### src/rtl/error_vec_gen_pkg.sv
// Shared types and sizing helpers for the ROLLO-I error vector generator.
// Default sizes match the small configuration used in bring-up.
package error_vec_gen_pkg;

    localparam int N_DEF = 7;
    localparam int M_DEF = 8;
    localparam int R_DEF = 3;
    localparam int D_DEF = 5;

    typedef enum logic [2:0] {
        IDLE,
        LOAD,
        GEN,
        FLUSH,
        DONE
    } gen_state_t;

    // Never returns less than 1 so that a size-1 range still gets a real bit.
    function automatic int clog2_w(input int v);
        int w;
        w = 1;
        while ((1 << w) < v) w++;
        return w;
    endfunction

    function automatic int row_depth(input int n, input int d);
        return n / d + (((n % d) != 0) ? 1 : 0);
    endfunction

endpackage

### src/rtl/error_vec_gen_if.sv
// Bus between the error vector generator, its basis RAM, the random source
// and the e RAM.
interface error_vec_gen_if #(
    parameter int N = error_vec_gen_pkg::N_DEF,
    parameter int M = error_vec_gen_pkg::M_DEF,
    parameter int R = error_vec_gen_pkg::R_DEF,
    parameter int D = error_vec_gen_pkg::D_DEF
);
    import error_vec_gen_pkg::*;

    localparam int WIDTH = M * D;
    localparam int DEPTH = row_depth(N, D);
    localparam int E_AW  = clog2_w(R);
    localparam int e_AW  = clog2_w(2 * DEPTH);

    logic             start;
    logic             finish;
    logic [E_AW-1:0]  E_addr;
    logic [M-1:0]     E_din;
    logic             rnd_valid;
    logic [R-1:0]     rnd_data;
    logic             rnd_ready;
    logic [e_AW-1:0]  e_addr;
    logic [WIDTH-1:0] e_dout;
    logic             e_we;

    modport slave (
        input  start, E_din, rnd_valid, rnd_data,
        output finish, E_addr, rnd_ready, e_addr, e_dout, e_we
    );

    modport master (
        output start, E_din, rnd_valid, rnd_data,
        input  finish, E_addr, rnd_ready, e_addr, e_dout, e_we
    );

endinterface

### src/rtl/gf2m_span_comb.sv
// GF(2) linear combination of an r-element basis of GF(2^m) elements;
// addition in GF(2^m) is plain XOR, so no reduction is involved.
module gf2m_span_comb #(
    parameter int M = 8,
    parameter int R = 3
) (
    input  logic [R-1:0][M-1:0] basis,
    input  logic [R-1:0]        sel,
    output logic [M-1:0]        span
);

    always_comb begin
        span = '0;
        for (int i = 0; i < R; i++) begin
            if (sel[i]) span = span ^ basis[i];
        end
    end

endmodule

### src/rtl/error_vec_gen.sv
// Loads the error support basis, then turns 2n random coefficient words into
// packed e1/e2 rows in the same row layout the gf2mz multiplier reads.
module error_vec_gen
    import error_vec_gen_pkg::*;
#(
    parameter int N = N_DEF,
    parameter int M = M_DEF,
    parameter int R = R_DEF,
    parameter int D = D_DEF
) (
    input  logic           clk,
    input  logic           rst_b,
    error_vec_gen_if.slave bus
);

    localparam int WIDTH = M * D;
    localparam int DEPTH = row_depth(N, D);
    localparam int E_AW  = clog2_w(R);
    localparam int e_AW  = clog2_w(2 * DEPTH);
    localparam int CW    = clog2_w(R + 1);
    localparam int SW    = clog2_w(D);
    localparam int JW    = clog2_w(N);

    gen_state_t          state;
    gen_state_t          state_nxt;
    logic [CW-1:0]       load_cnt;
    logic [R-1:0][M-1:0] basis;
    logic [WIDTH-1:0]    pack;
    logic [WIDTH-1:0]    pack_nxt;
    logic [SW-1:0]       slot;
    logic [JW-1:0]       vec_pos;
    logic                second_half;
    logic [e_AW-1:0]     row;
    logic [M-1:0]        elem;
    logic                consume;
    logic                row_done;
    logic                last_coord;
    logic                e_we_q;
    logic [e_AW-1:0]     e_addr_q;
    logic [WIDTH-1:0]    e_dout_q;

    gf2m_span_comb #(.M(M), .R(R)) u_span (
        .basis (basis),
        .sel   (bus.rnd_data),
        .span  (elem)
    );

    assign consume    = (state == GEN) && bus.rnd_valid;
    assign row_done   = (slot == SW'(D - 1)) || (vec_pos == JW'(N - 1));
    assign last_coord = second_half && (vec_pos == JW'(N - 1));

    assign bus.rnd_ready = (state == GEN);
    assign bus.finish    = (state == DONE);
    assign bus.E_addr    = ((state == LOAD) && (load_cnt < CW'(R))) ? E_AW'(load_cnt) : '0;
    assign bus.e_we      = e_we_q;
    assign bus.e_addr    = e_addr_q;
    assign bus.e_dout    = e_dout_q;

    always_ff @(posedge clk) begin
        if (!rst_b) state <= IDLE;
        else        state <= state_nxt;
    end

    // LOAD runs one cycle past the last address so the final RAM word lands.
    always_comb begin
        state_nxt = state;
        case (state)
            IDLE:    if (bus.start) state_nxt = LOAD;
            LOAD:    if (load_cnt == CW'(R)) state_nxt = GEN;
            GEN:     if (consume && last_coord) state_nxt = FLUSH;
            FLUSH:   state_nxt = DONE;
            DONE:    state_nxt = IDLE;
            default: state_nxt = IDLE;
        endcase
    end

    always_ff @(posedge clk) begin
        if (!rst_b)              load_cnt <= '0;
        else if (state == LOAD)  load_cnt <= load_cnt + 1'b1;
        else                     load_cnt <= '0;
    end

    always_ff @(posedge clk) begin
        if (state == LOAD) begin
            for (int k = 0; k < R; k++) begin
                if (load_cnt == CW'(k + 1)) basis[k] <= bus.E_din;
            end
        end
    end

    always_comb begin
        pack_nxt = pack;
        for (int k = 0; k < D; k++) begin
            if (slot == SW'(k)) pack_nxt[M*k +: M] = elem;
        end
    end

    // e2 begins on a fresh row because the tail of e1 always closes its row.
    always_ff @(posedge clk) begin
        if (!rst_b) begin
            pack        <= '0;
            slot        <= '0;
            vec_pos     <= '0;
            second_half <= 1'b0;
            row         <= '0;
            e_we_q      <= 1'b0;
            e_addr_q    <= '0;
            e_dout_q    <= '0;
        end else begin
            e_we_q   <= 1'b0;
            e_addr_q <= '0;
            e_dout_q <= '0;
            if (state == IDLE) begin
                pack        <= '0;
                slot        <= '0;
                vec_pos     <= '0;
                second_half <= 1'b0;
                row         <= '0;
            end else if (consume) begin
                if (row_done) begin
                    e_we_q   <= 1'b1;
                    e_addr_q <= row;
                    e_dout_q <= pack_nxt;
                    pack     <= '0;
                    slot     <= '0;
                    row      <= row + 1'b1;
                end else begin
                    pack <= pack_nxt;
                    slot <= slot + 1'b1;
                end
                if (vec_pos == JW'(N - 1)) begin
                    vec_pos     <= '0;
                    second_half <= 1'b1;
                end else begin
                    vec_pos <= vec_pos + 1'b1;
                end
            end
        end
    end

endmodule
### src/flat_wrapper.sv
// flat-port wrapper written by rule: the top's interface ports become plain ports
module error_vec_gen_flat import error_vec_gen_pkg::*;
#(
    parameter int N = N_DEF,
    parameter int M = M_DEF,
    parameter int R = R_DEF,
    parameter int D = D_DEF
)
  (clk, rst_b, bus_start, bus_E_din, bus_rnd_valid, bus_rnd_data, bus_finish, bus_E_addr, bus_rnd_ready, bus_e_addr, bus_e_dout, bus_e_we);
  error_vec_gen_if #(.N(N), .M(M), .R(R), .D(D)) bus_i ();
  input  logic clk;
  input  logic rst_b;
  input wire logic [$bits(bus_i.start)-1:0] bus_start;
  input wire logic [$bits(bus_i.E_din)-1:0] bus_E_din;
  input wire logic [$bits(bus_i.rnd_valid)-1:0] bus_rnd_valid;
  input wire logic [$bits(bus_i.rnd_data)-1:0] bus_rnd_data;
  output wire logic [$bits(bus_i.finish)-1:0] bus_finish;
  output wire logic [$bits(bus_i.E_addr)-1:0] bus_E_addr;
  output wire logic [$bits(bus_i.rnd_ready)-1:0] bus_rnd_ready;
  output wire logic [$bits(bus_i.e_addr)-1:0] bus_e_addr;
  output wire logic [$bits(bus_i.e_dout)-1:0] bus_e_dout;
  output wire logic [$bits(bus_i.e_we)-1:0] bus_e_we;
  assign bus_i.start = bus_start;
  assign bus_i.E_din = bus_E_din;
  assign bus_i.rnd_valid = bus_rnd_valid;
  assign bus_i.rnd_data = bus_rnd_data;
  assign bus_finish = bus_i.finish;
  assign bus_E_addr = bus_i.E_addr;
  assign bus_rnd_ready = bus_i.rnd_ready;
  assign bus_e_addr = bus_i.e_addr;
  assign bus_e_dout = bus_i.e_dout;
  assign bus_e_we = bus_i.e_we;
  error_vec_gen #(.N(N), .M(M), .R(R), .D(D)) u_core (.clk(clk), .rst_b(rst_b), .bus(bus_i));
endmodule
### config.mk
export PLATFORM = asap7
export DESIGN_NAME = error_vec_gen_flat
export DESIGN_NICKNAME = d
export VERILOG_FILES = /design/src/rtl/error_vec_gen_pkg.sv /design/src/rtl/error_vec_gen_if.sv /design/src/rtl/gf2m_span_comb.sv /design/src/rtl/error_vec_gen.sv /design/src/flat_wrapper.sv
export SDC_FILE = /design/constraint.sdc
export NUM_CORES = 1
export LEC_CHECK = 0
export ABC_AREA = 1
export BUFFER_PORTS_ARGS = -buffer_cell BUFx2_ASAP7_75t_R
export CORE_ASPECT_RATIO = 1.4
export CORE_MARGIN = 1.2
export CORE_UTILIZATION = 45
export CORNER = BC
export CTS_CLUSTER_SIZE = 20
export DETAILED_ROUTE_END_ITERATION = 12
export PLACE_DENSITY = 0.65
export SETUP_SLACK_MARGIN = 15.0
export SLEW_MARGIN = 10
export SYNTH_ARGS = -nofsm -noshare
export SYNTH_HDL_FRONTEND = slang
export SYNTH_SLANG_ARGS = --single-unit
export TNS_END_PERCENT = 1
### constraint.sdc
# times in ps, capacitances in fF
create_clock -name clk -period 340 [get_ports clk]
set_clock_uncertainty 20 [all_clocks]
set_input_delay 34 -clock clk [delete_from_list [all_inputs] [get_ports clk]]
set_output_delay 34 -clock clk [all_outputs]
set_load 5 [all_outputs]
==> impl_metrics.ini, run 1 <==
[power_and_ir_drop]
power_switching_share = 0.325
p_per_area_nw_per_um2 = 17400
p_leak_nw = 59.1
power.clock.fraction = 0.386
ir_drop_v = 0.00383
power_frac_comb = 0.231
power.internal_mw = 1.16
seq_power_share = 0.383
finalPower_mw = 1.72
switchingPower_mw = 0.559

[worst_setup_path]
slowest_stage = DFFHQNx1
startpoint_type = flop
crit_family = simple AND/OR/NAND/NOR gates
cp_max_fo = 17
path_buf_inv = 3
criticalPathCategory = flop to output port
cpMostUsedCell = INVx1
path_cells = INVx1 -> AND3x1 -> OA21x2 -> NAND2x2 -> INVx1 -> BUFx2
cp-end-kind = output port
critPathRequiredTime_ps = 286
max_stage_delay_ps = 47
arrival_ps = 247

[placement]
place_area_um2 = 90.8
port_buffers = 61
dp_slack_ps = 63.3
dp_hpwl_um = 1160
gp_congestion = 0.568

[timing]
period_minus_slack_ps = 301
max_freq_mhz = 3320
worst_slew_pin_slew_ps = 121
hold_viol = 0
worst_slew_margin_rel = 0.623
timing.final.ws_setup_ps = 39.1
drv_slew = 0
rsz0062_at_grt = false
setup_viol = 0
setup_tns_ps = 0
fin_crit_sh = 0.885

[yosys]
yosys_warnings = 1
yosysUniqueCellTypes = 28
syn-cell-area_um2 = 85.3
ys_ff_latch = 121
avgSynthCellArea_um2 = 0.124
synth_flop_cell = DFFHQNx1
yosysTopAreaCell = DFFHQNx1
synth_top_area_frac = 0.413
ys_seq_area_frac = 0.413
synth_fp_nets = 703
syn-instance-count = 688
synthTopCellsByArea = DFFHQNx1 41%, NOR2x1 11%, AOI21x1 9.2%
async_reset_ff_frac = 0

[global_routing]
grt_max_degree = 34
grt_pass1_vias = 5438
grt_usage = 0.0788
grt_overflow_total = 0
grt_pass1_wl_um = 2590

[routing]
first_pass_iters = 4
wirelength_um = 1620
vias_per_cell = 6.22
wl_m4_um = 107
final_antenna_net_count = 0
num_vias = 5634
wl_m3_um = 868
wl_per_cell_um = 1.79
wl_m2_um = 598
drc = 0
drt_iter0_drc = 61

[job]
drv_cap = 0

[worst_hold_path]
hp-class = input port to flop

[finish]
design_area_um2 = 98.9
drive_gt1_frac = 0.270
n_antenna_cell = 0
synthToLayoutAreaGrowth_pct = 15.9
final_cell_mix = 121 x INVx1, 121 x DFFHQNx1, 104 x NOR2x1
fill_cells = 950
fin_nets = 790

[clock_network]
cts_root_buf = BUFx4
ctsResizeCount = 0
cts.sinks = 121
clk_pin_slew_ps = 13
clock_latency_ps = 62
cts_setup_buffers = 0
cts_tree = done
htree_num_levels = 4
ctsHoldBuffers = 32
numCtsBuffers = 17
clockBufferDepth = 2

[floorplanning]
dieWidth_um = 14.0
dieArea_um2 = 262
rows = 59
start_util = 0.464
ios = 62
core_area_um2 = 184
die_h_um = 18.7

[status]
status = completed
## power groups by stage
stage / sequential, mW / combinational (mW) / clock [mW]
after floorplan: 0.672 / 0.346 / 0
after global placement: 0.674 / 0.380 / 0
after detailed placement: 0.675 / 0.387 / 0
after CTS: 0.658 / 0.398 / 0.667
after global routing: 0.659 / 0.416 / 0.684
final: 0.657 / 0.397 / 0.663
## metrics by stage
step | utilization | cells | hold WS (ps)
after floorplan | - | 688 | 17.6
after global placement | 0.493 | 842 | 18.6
after detailed placement | 0.493 | 842 | 18.8
after CTS | 0.537 | 906 | 0.219
after global routing | 0.537 | 906 | 0.378
final | 0.537 | 906 | 1.19
## tightest hold or removal path, stage by stage
cell	delay, ps
BUFx2	10
BUFx2	12
BUFx2	13
AO21x1	14
BUFx2	12
## metal layers
| layer | track usage | share of wire |
|---|---|---|
| M7 | 0 | 0 |
| M6 | 0 | 0 |
| M5 | 0.0258 | 0.030 |
| M4 | 0.0260 | 0.066 |
| M3 | 0.175 | 0.54 |
| M2 | 0.155 | 0.37 |
## worst paths after layout
path                                start                               to  slack [ps]  depth (start not counted)
min                          bus_E_din[5]       u_core.basis[21]$_DFFE_PP_           1                          5
max          u_core.state[0]$_SDFFE_PN0P_                    bus_E_addr[0]          39                          6
min reg2reg  u_core.pack[35]$_SDFFE_PP0P_     u_core.pack[35]$_SDFFE_PP0P_          19                          1
max reg2reg  u_core.state[1]$_SDFFE_PN0P_  u_core.bus.e_dout[2]$_SDFF_PP0_          60                          8
## cell families (layout without fill, tap and decap cells)
group | after synthesis | count (layout) | synth area share
XOR/XNOR | 4 | 4 | 0.00752
flip-flops | 121 | 121 | 0.413
AND/OR/NAND/NOR | 209 | 209 | 0.220
AO/OA/AOI/OAI | 200 | 200 | 0.261
buffers and inverters | 154 | 254 | 0.0982
## synthesized netlist by cell type, drive strengths merged (3+ instances only)
| cell type | n |
|---|---|
| OA21 | 39 |
| AND2 | 29 |
| AOI21 | 67 |
| BUF | 27 |
| NOR2 | 107 |
| AND3 | 18 |
| OAI21 | 51 |
| INV | 127 |
| AOI211 | 8 |
| NAND2 | 50 |
| XOR2 | 3 |
| DFFHQN | 121 |
| AO21 | 34 |
## state kept, by name, indices dropped and copies added (netlist names)
name / count
u_core.bus.e_we: 1
u_core.second_half: 1
u_core.bus.e_dout: 40
u_core.row: 2
u_core.bus.e_addr: 2
u_core.slot: 3
u_core.basis: 24
u_core.pack: 40
u_core.state: 3
u_core.load_cnt: 2
u_core.vec_pos: 3
## final cells by class
type,instances,area (um2),share of cell area
clock buffer,22,4.71,0.0476
clock inverter,10,1.12,0.0113
inverter,127,5.70,0.0576
multi-input combinational,413,41.7,0.421
sequential,121,35.3,0.357
tap,118,3.44,0.0348
timing repair buffer,95,7.01,0.0709
Note: power is estimated with default switching activity, not from simulation.
==> inputs of run 2 (changes only) <==
CTS_BUF_LIST = BUFx4_ASAP7_75t_R   (was unset)
==> run 2 against run 1 <==
Against the previous run: worst setup slack gained 5.6 ps; count of clock-buffer cells in the layout is 5 lower; combinational power hardly changed; critical path depth did not move; sequential share of layout area grew 1.0 points; register-to-register slack improved by 3 ps; global-route usage hardly changed; die area unchanged; core utilization down 1.5 points; critical endpoint is now bus_E_addr[1].
==> impl_metrics.ini, run 2 (synthesis gave the netlist of run 1 again) <==
[status]
status = completed

[timing]
max_freq_mhz = 3390
hold_viol = 0
worst_slew_pin_slew_ps = 121
worst_slew_margin_rel = 0.623
period_minus_slack_ps = 295
drv_slew = 0
setup_viol = 0
fin_crit_sh = 0.869
rsz0062_at_grt = false
whs_ps = 6.94
setup_tns_ps = 0

[clock_network]
numCtsBuffers = 17
ctsResizeCount = 0
clk_pin_slew_ps = 18
cts.sinks = 121
clock_latency_ps = 55
htree_num_levels = 4
cts_tree = done
cts_root_buf = BUFx4
clockBufferDepth = 2

[worst_hold_path]
hp-class = input port to flop
min_path_cells = 5

[floorplanning]
die_h_um = 18.7
ios = 62
core_area_um2 = 184
start_util = 0.464
rows = 59
dieWidth_um = 14.0
dieArea_um2 = 262

[power_and_ir_drop]
p_leak_nw = 56.0
ir_drop_v = 0.00400
p_per_area_nw_per_um2 = 14800

[worst_setup_path]
startpoint_type = flop
criticalPathCategory = flop to output port
reg2regPathDepth = 8
critPathRequiredTime_ps = 286
cp-end-kind = output port
cp_max_fo = 17
arrival_ps = 241

[global_routing]
grt_usage = 0.0787
grt_overflow_total = 0
grt_max_degree = 34
grt_pass1_wl_um = 2590
grt_pass1_vias = 5421

[routing]
first_pass_iters = 4
drt_iter0_drc = 55
drc = 0
wirelength_um = 1630
vias_per_cell = 6.20
num_vias = 5605
wl_per_cell_um = 1.80
final_antenna_net_count = 0

[finish]
final_cell_mix = 121 x INVx1, 121 x DFFHQNx1, 104 x NOR2x1
synthToLayoutAreaGrowth_pct = 12.7
layout.area.seq_um2 = 35.3
fin_nets = 788
drive_gt1_frac = 0.268
n_antenna_cell = 0
fill_cells = 968
multi_input_area_um2 = 41.7

[job]
drv_cap = 0

[placement]
port_buffers = 61
dp_hpwl_um = 1160
gp_congestion = 0.568
run 2: cell type report:
class / count / share of cell area
sequential: 121 / 0.367
tap: 118 / 0.0358
multi-input combinational: 413 / 0.433
clock buffer: 17 / 0.0180
clock inverter: 15 / 0.0153
inverter: 127 / 0.0593
timing repair buffer: 93 / 0.0714
run 2: per-layer routing:
| metal | vias to the layer above | wire length (um) | track usage | share of wire |
|---|---|---|---|---|
| M1 | 2326 | - | - | - |
| M2 | 3008 | 609 | 0.156 | 0.37 |
| M3 | 219 | 868 | 0.175 | 0.53 |
| M4 | 52 | 107 | 0.0254 | 0.066 |
| M5 | 0 | 42 | 0.0239 | 0.026 |
| M6 | 0 | 0 | 0 | 0 |
| M7 | - | 0 | 0 | 0 |
run 2: path summary, 6_finish.rpt:
| path | slack (ps) | startpoint | to |
|---|---|---|---|
| hold reg to reg | 19 | u_core.pack[35]$_SDFFE_PP0P_ | u_core.pack[35]$_SDFFE_PP0P_ |
| hold / removal | 7 | bus_E_din[5] | u_core.basis[21]$_DFFE_PP_ |
| setup / recovery | 45 | u_core.state[0]$_SDFFE_PN0P_ | bus_E_addr[1] |
| setup reg to reg | 63 | u_core.state[1]$_SDFFE_PN0P_ | u_core.bus.e_dout[2]$_SDFF_PP0_ |
run 2: what timing repair did:
action	4_1_cts	5_1_grt
hold endpoints to repair	46	1
hold buffers	29	1
setup buffers	0	0
run 2: metrics by stage:
stage	area [um2]	setup WS, ps	total power [mW]	std cells	util
after detailed placement	90.8	63.3	1.06	842	0.493
after floorplan	85.3	116	1.02	688	-
after global routing	96.2	32.3	1.47	904	0.522
after global placement	90.8	69.3	1.05	842	0.493
final	96.2	44.6	1.43	904	0.522
after CTS	96.1	43.4	1.43	903	0.522
run 2: worst max-delay path, cell delays in order (launching register included):
cell	delay, ps
DFFHQNx1	48
INVx1	14
AND3x1	26
OA21x2	30
NAND2x2	26
INVx1	13
BUFx2	21
run 2: power breakdown:
part | leakage, nW | total [mW] | internal (mW) | switching, mW
Sequential | 19.8 | 0.654 | 0.619 | 0.0347
Clock | 2.22 | 0.379 | 0.145 | 0.234
Combinational | 34.0 | 0.394 | 0.125 | 0.269
Total | 56.0 | 1.43 | 0.889 | 0.537
==> inputs of run 3 (changes only) <==
ABC_AREA = unset   (was 1)
==> run 3 against run 2 <==
Against the previous run: die area is 6.9% lower; critical endpoint unchanged; largest power group unchanged; wire length is 14% lower; highest routed layer unchanged; sequential share of layout area is 3.0 points higher; fmax is 0.17% lower; global-route usage is 0.61 points lower; worst hold slack worse by 2.4 ps; non-clock buffer count is 7 higher; power is 23% lower; first-iteration DRC count is 95% higher.
==> impl_metrics.ini, run 3 <==
[status]
status = completed

[worst_hold_path]
hp-class = input port to flop

[finish]
drive_gt1_frac = 0.390
finish.utilization = 0.521
n_antenna_cell = 0
synthToLayoutAreaGrowth_pct = 13.3
fin_nets = 673
final_cell_mix = 121 x DFFHQNx1, 97 x BUFx2, 79 x INVx1
layout_commonest_cell = DFFHQNx1

[floorplanning]
core_area_um2 = 170
dieWidth_um = 13.6
die_h_um = 18.0
rows = 57
dieArea_um2 = 244
ios = 62
start_util = 0.460

[power_and_ir_drop]
seq_power_share = 0.527
power_frac_comb = 0.138
switchingPower_mw = 0.313
power_switching_share = 0.285
power.internal_mw = 0.784
ir_drop_v = 0.00444
power.clock.fraction = 0.335
p_per_area_nw_per_um2 = 12300
p_leak_nw = 53.1
finalPower_mw = 1.10

[timing]
setup_tns_ps = 0
period_minus_slack_ps = 296
setup_viol = 0
hold_viol = 0
worst_slew_margin_rel = 0.637
drv_slew = 0
rsz0062_at_grt = false
worst_slew_pin_slew_ps = 116
fin_crit_sh = 0.870
max_freq_mhz = 3380

[yosys]
synth_fp_nets = 582
synth_flop_cell = DFFHQNx1
ys_seq_area_frac = 0.450
synth.cells.most_frequent = 121 x DFFHQNx1, 79 x INVx1, 53 x NOR2x1, 50 x AND3x1, 47 x OA21x2
syn-cell-area_um2 = 78.4
syn-instance-count = 567
async_reset_ff_frac = 0
synth.most_common_cell = DFFHQNx1
synth_top_area_frac = 0.450
yosys_warnings = 1
avgSynthCellArea_um2 = 0.138
yosysUniqueCellTypes = 38
synthTopCellsByArea = DFFHQNx1 45%, OA21x2 6.1%, NOR2x1 5.9%
ys_ff_latch = 121
yosysTopAreaCell = DFFHQNx1

[routing]
first_pass_iters = 3
vias_per_cell = 6.20
drt_iter0_drc = 107
final_antenna_net_count = 0
wirelength_um = 1400
num_vias = 4866
drc = 0
wl_per_cell_um = 1.78

[worst_setup_path]
max_stage_delay_ps = 61
criticalPathCategory = flop to output port
cp-end-kind = output port
cp_max_fo = 10
cpMostUsedCell = OR3x1
slowest_stage = DFFHQNx1
arrival_ps = 242
path_cells = INVx5 -> OR3x1 -> OR3x1 -> INVx3 -> BUFx2
startpoint_type = flop
critPathRequiredTime_ps = 286

[global_routing]
grt_usage = 0.0727
grt_max_degree = 44
grt_pass1_vias = 4835
grt_overflow_total = 0
grt_pass1_wl_um = 2270

[placement]
dp_hpwl_um = 1020
gp_congestion = 0.574
port_buffers = 61

[clock_network]
cts_tree = done
cts_setup_buffers = 0
clock_latency_ps = 55
clockBufferDepth = 2
htree_num_levels = 4
ctsHoldBuffers = 36
clk_pin_slew_ps = 17
numCtsBuffers = 17
ctsResizeCount = 0
cts.sinks = 121
cts_root_buf = BUFx4

[job]
drv_cap = 0
run 3: power by group through the flow:
stage / clock [mW] / combinational [mW] / sequential, mW
after floorplan: 0 / 0.120 / 0.596
after global placement: 0 / 0.136 / 0.598
after detailed placement: 0 / 0.137 / 0.598
after CTS: 0.373 / 0.151 / 0.578
after global routing: 0.389 / 0.158 / 0.579
final: 0.368 / 0.151 / 0.578
run 3: through the flow:
step           instance area [um2]  instances  setup slack, ps  hold slack (ps)
3_3_place_gp                  83.3        717              106             16.8
3_5_place_dp                  83.3        717              103             17.0
2_1_floorplan                 78.4        567              135             15.8
6_report                      88.8        785             44.1             4.51
5_1_grt                       88.8        785             35.0             3.90
4_1_cts                       88.8        785             43.0             4.01
run 3: critical path, delay by kind of cell, from the launching register on:
kind | cells | cell delay [ps]
simple gates | 2 | 67
flops | 1 | 61
buf+inv | 3 | 55
run 3: kinds of logic after synthesis:
family                 Yosys count  share of synthesized area
AO/OA/AOI/OAI                  145                      0.226
AND/OR/NAND/NOR                184                      0.226
XOR/XNOR                         3                    0.00632
buffers and inverters          114                     0.0916
flip-flops                     121                      0.450
run 3: layout make-up:
class,count,area (um2)
Clock inverter,13,0.991
Sequential cell,121,35.3
Fill cell,863,81.5
Timing Repair Buffer,100,7.33
Inverter,86,3.99
Clock buffer,19,1.94
Tap cell,114,3.32
Multi-Input combinational cell,332,36.0
run 3: worst paths after layout:
| path | endpoint | cells after the start | start | slack, ps |
|---|---|---|---|---|
| setup / recovery | bus_E_addr[1] | 5 | u_core.state[1]$_SDFFE_PN0P_ | 44 |
| hold / removal | u_core.load_cnt[0]$_SDFF_PN0_ | 4 | rst_b | 5 |
| setup reg to reg | u_core.pack[9]$_SDFFE_PP0P_ | 5 | u_core.state[1]$_SDFFE_PN0P_ | 97 |
| hold reg to reg | u_core.pack[29]$_SDFFE_PP0P_ | 1 | u_core.pack[29]$_SDFFE_PP0P_ | 17 |
run 3: layer usage:
metal | global-route usage | wire [um] | vias to the layer above
M4 | 0.0231 | 98 | 43
M5 | 0.0243 | 40 | 0
M1 | - | - | 2058
M3 | 0.156 | 733 | 207
M7 | 0 | 0 | -
M2 | 0.149 | 523 | 2558
M6 | 0 | 0 | 0
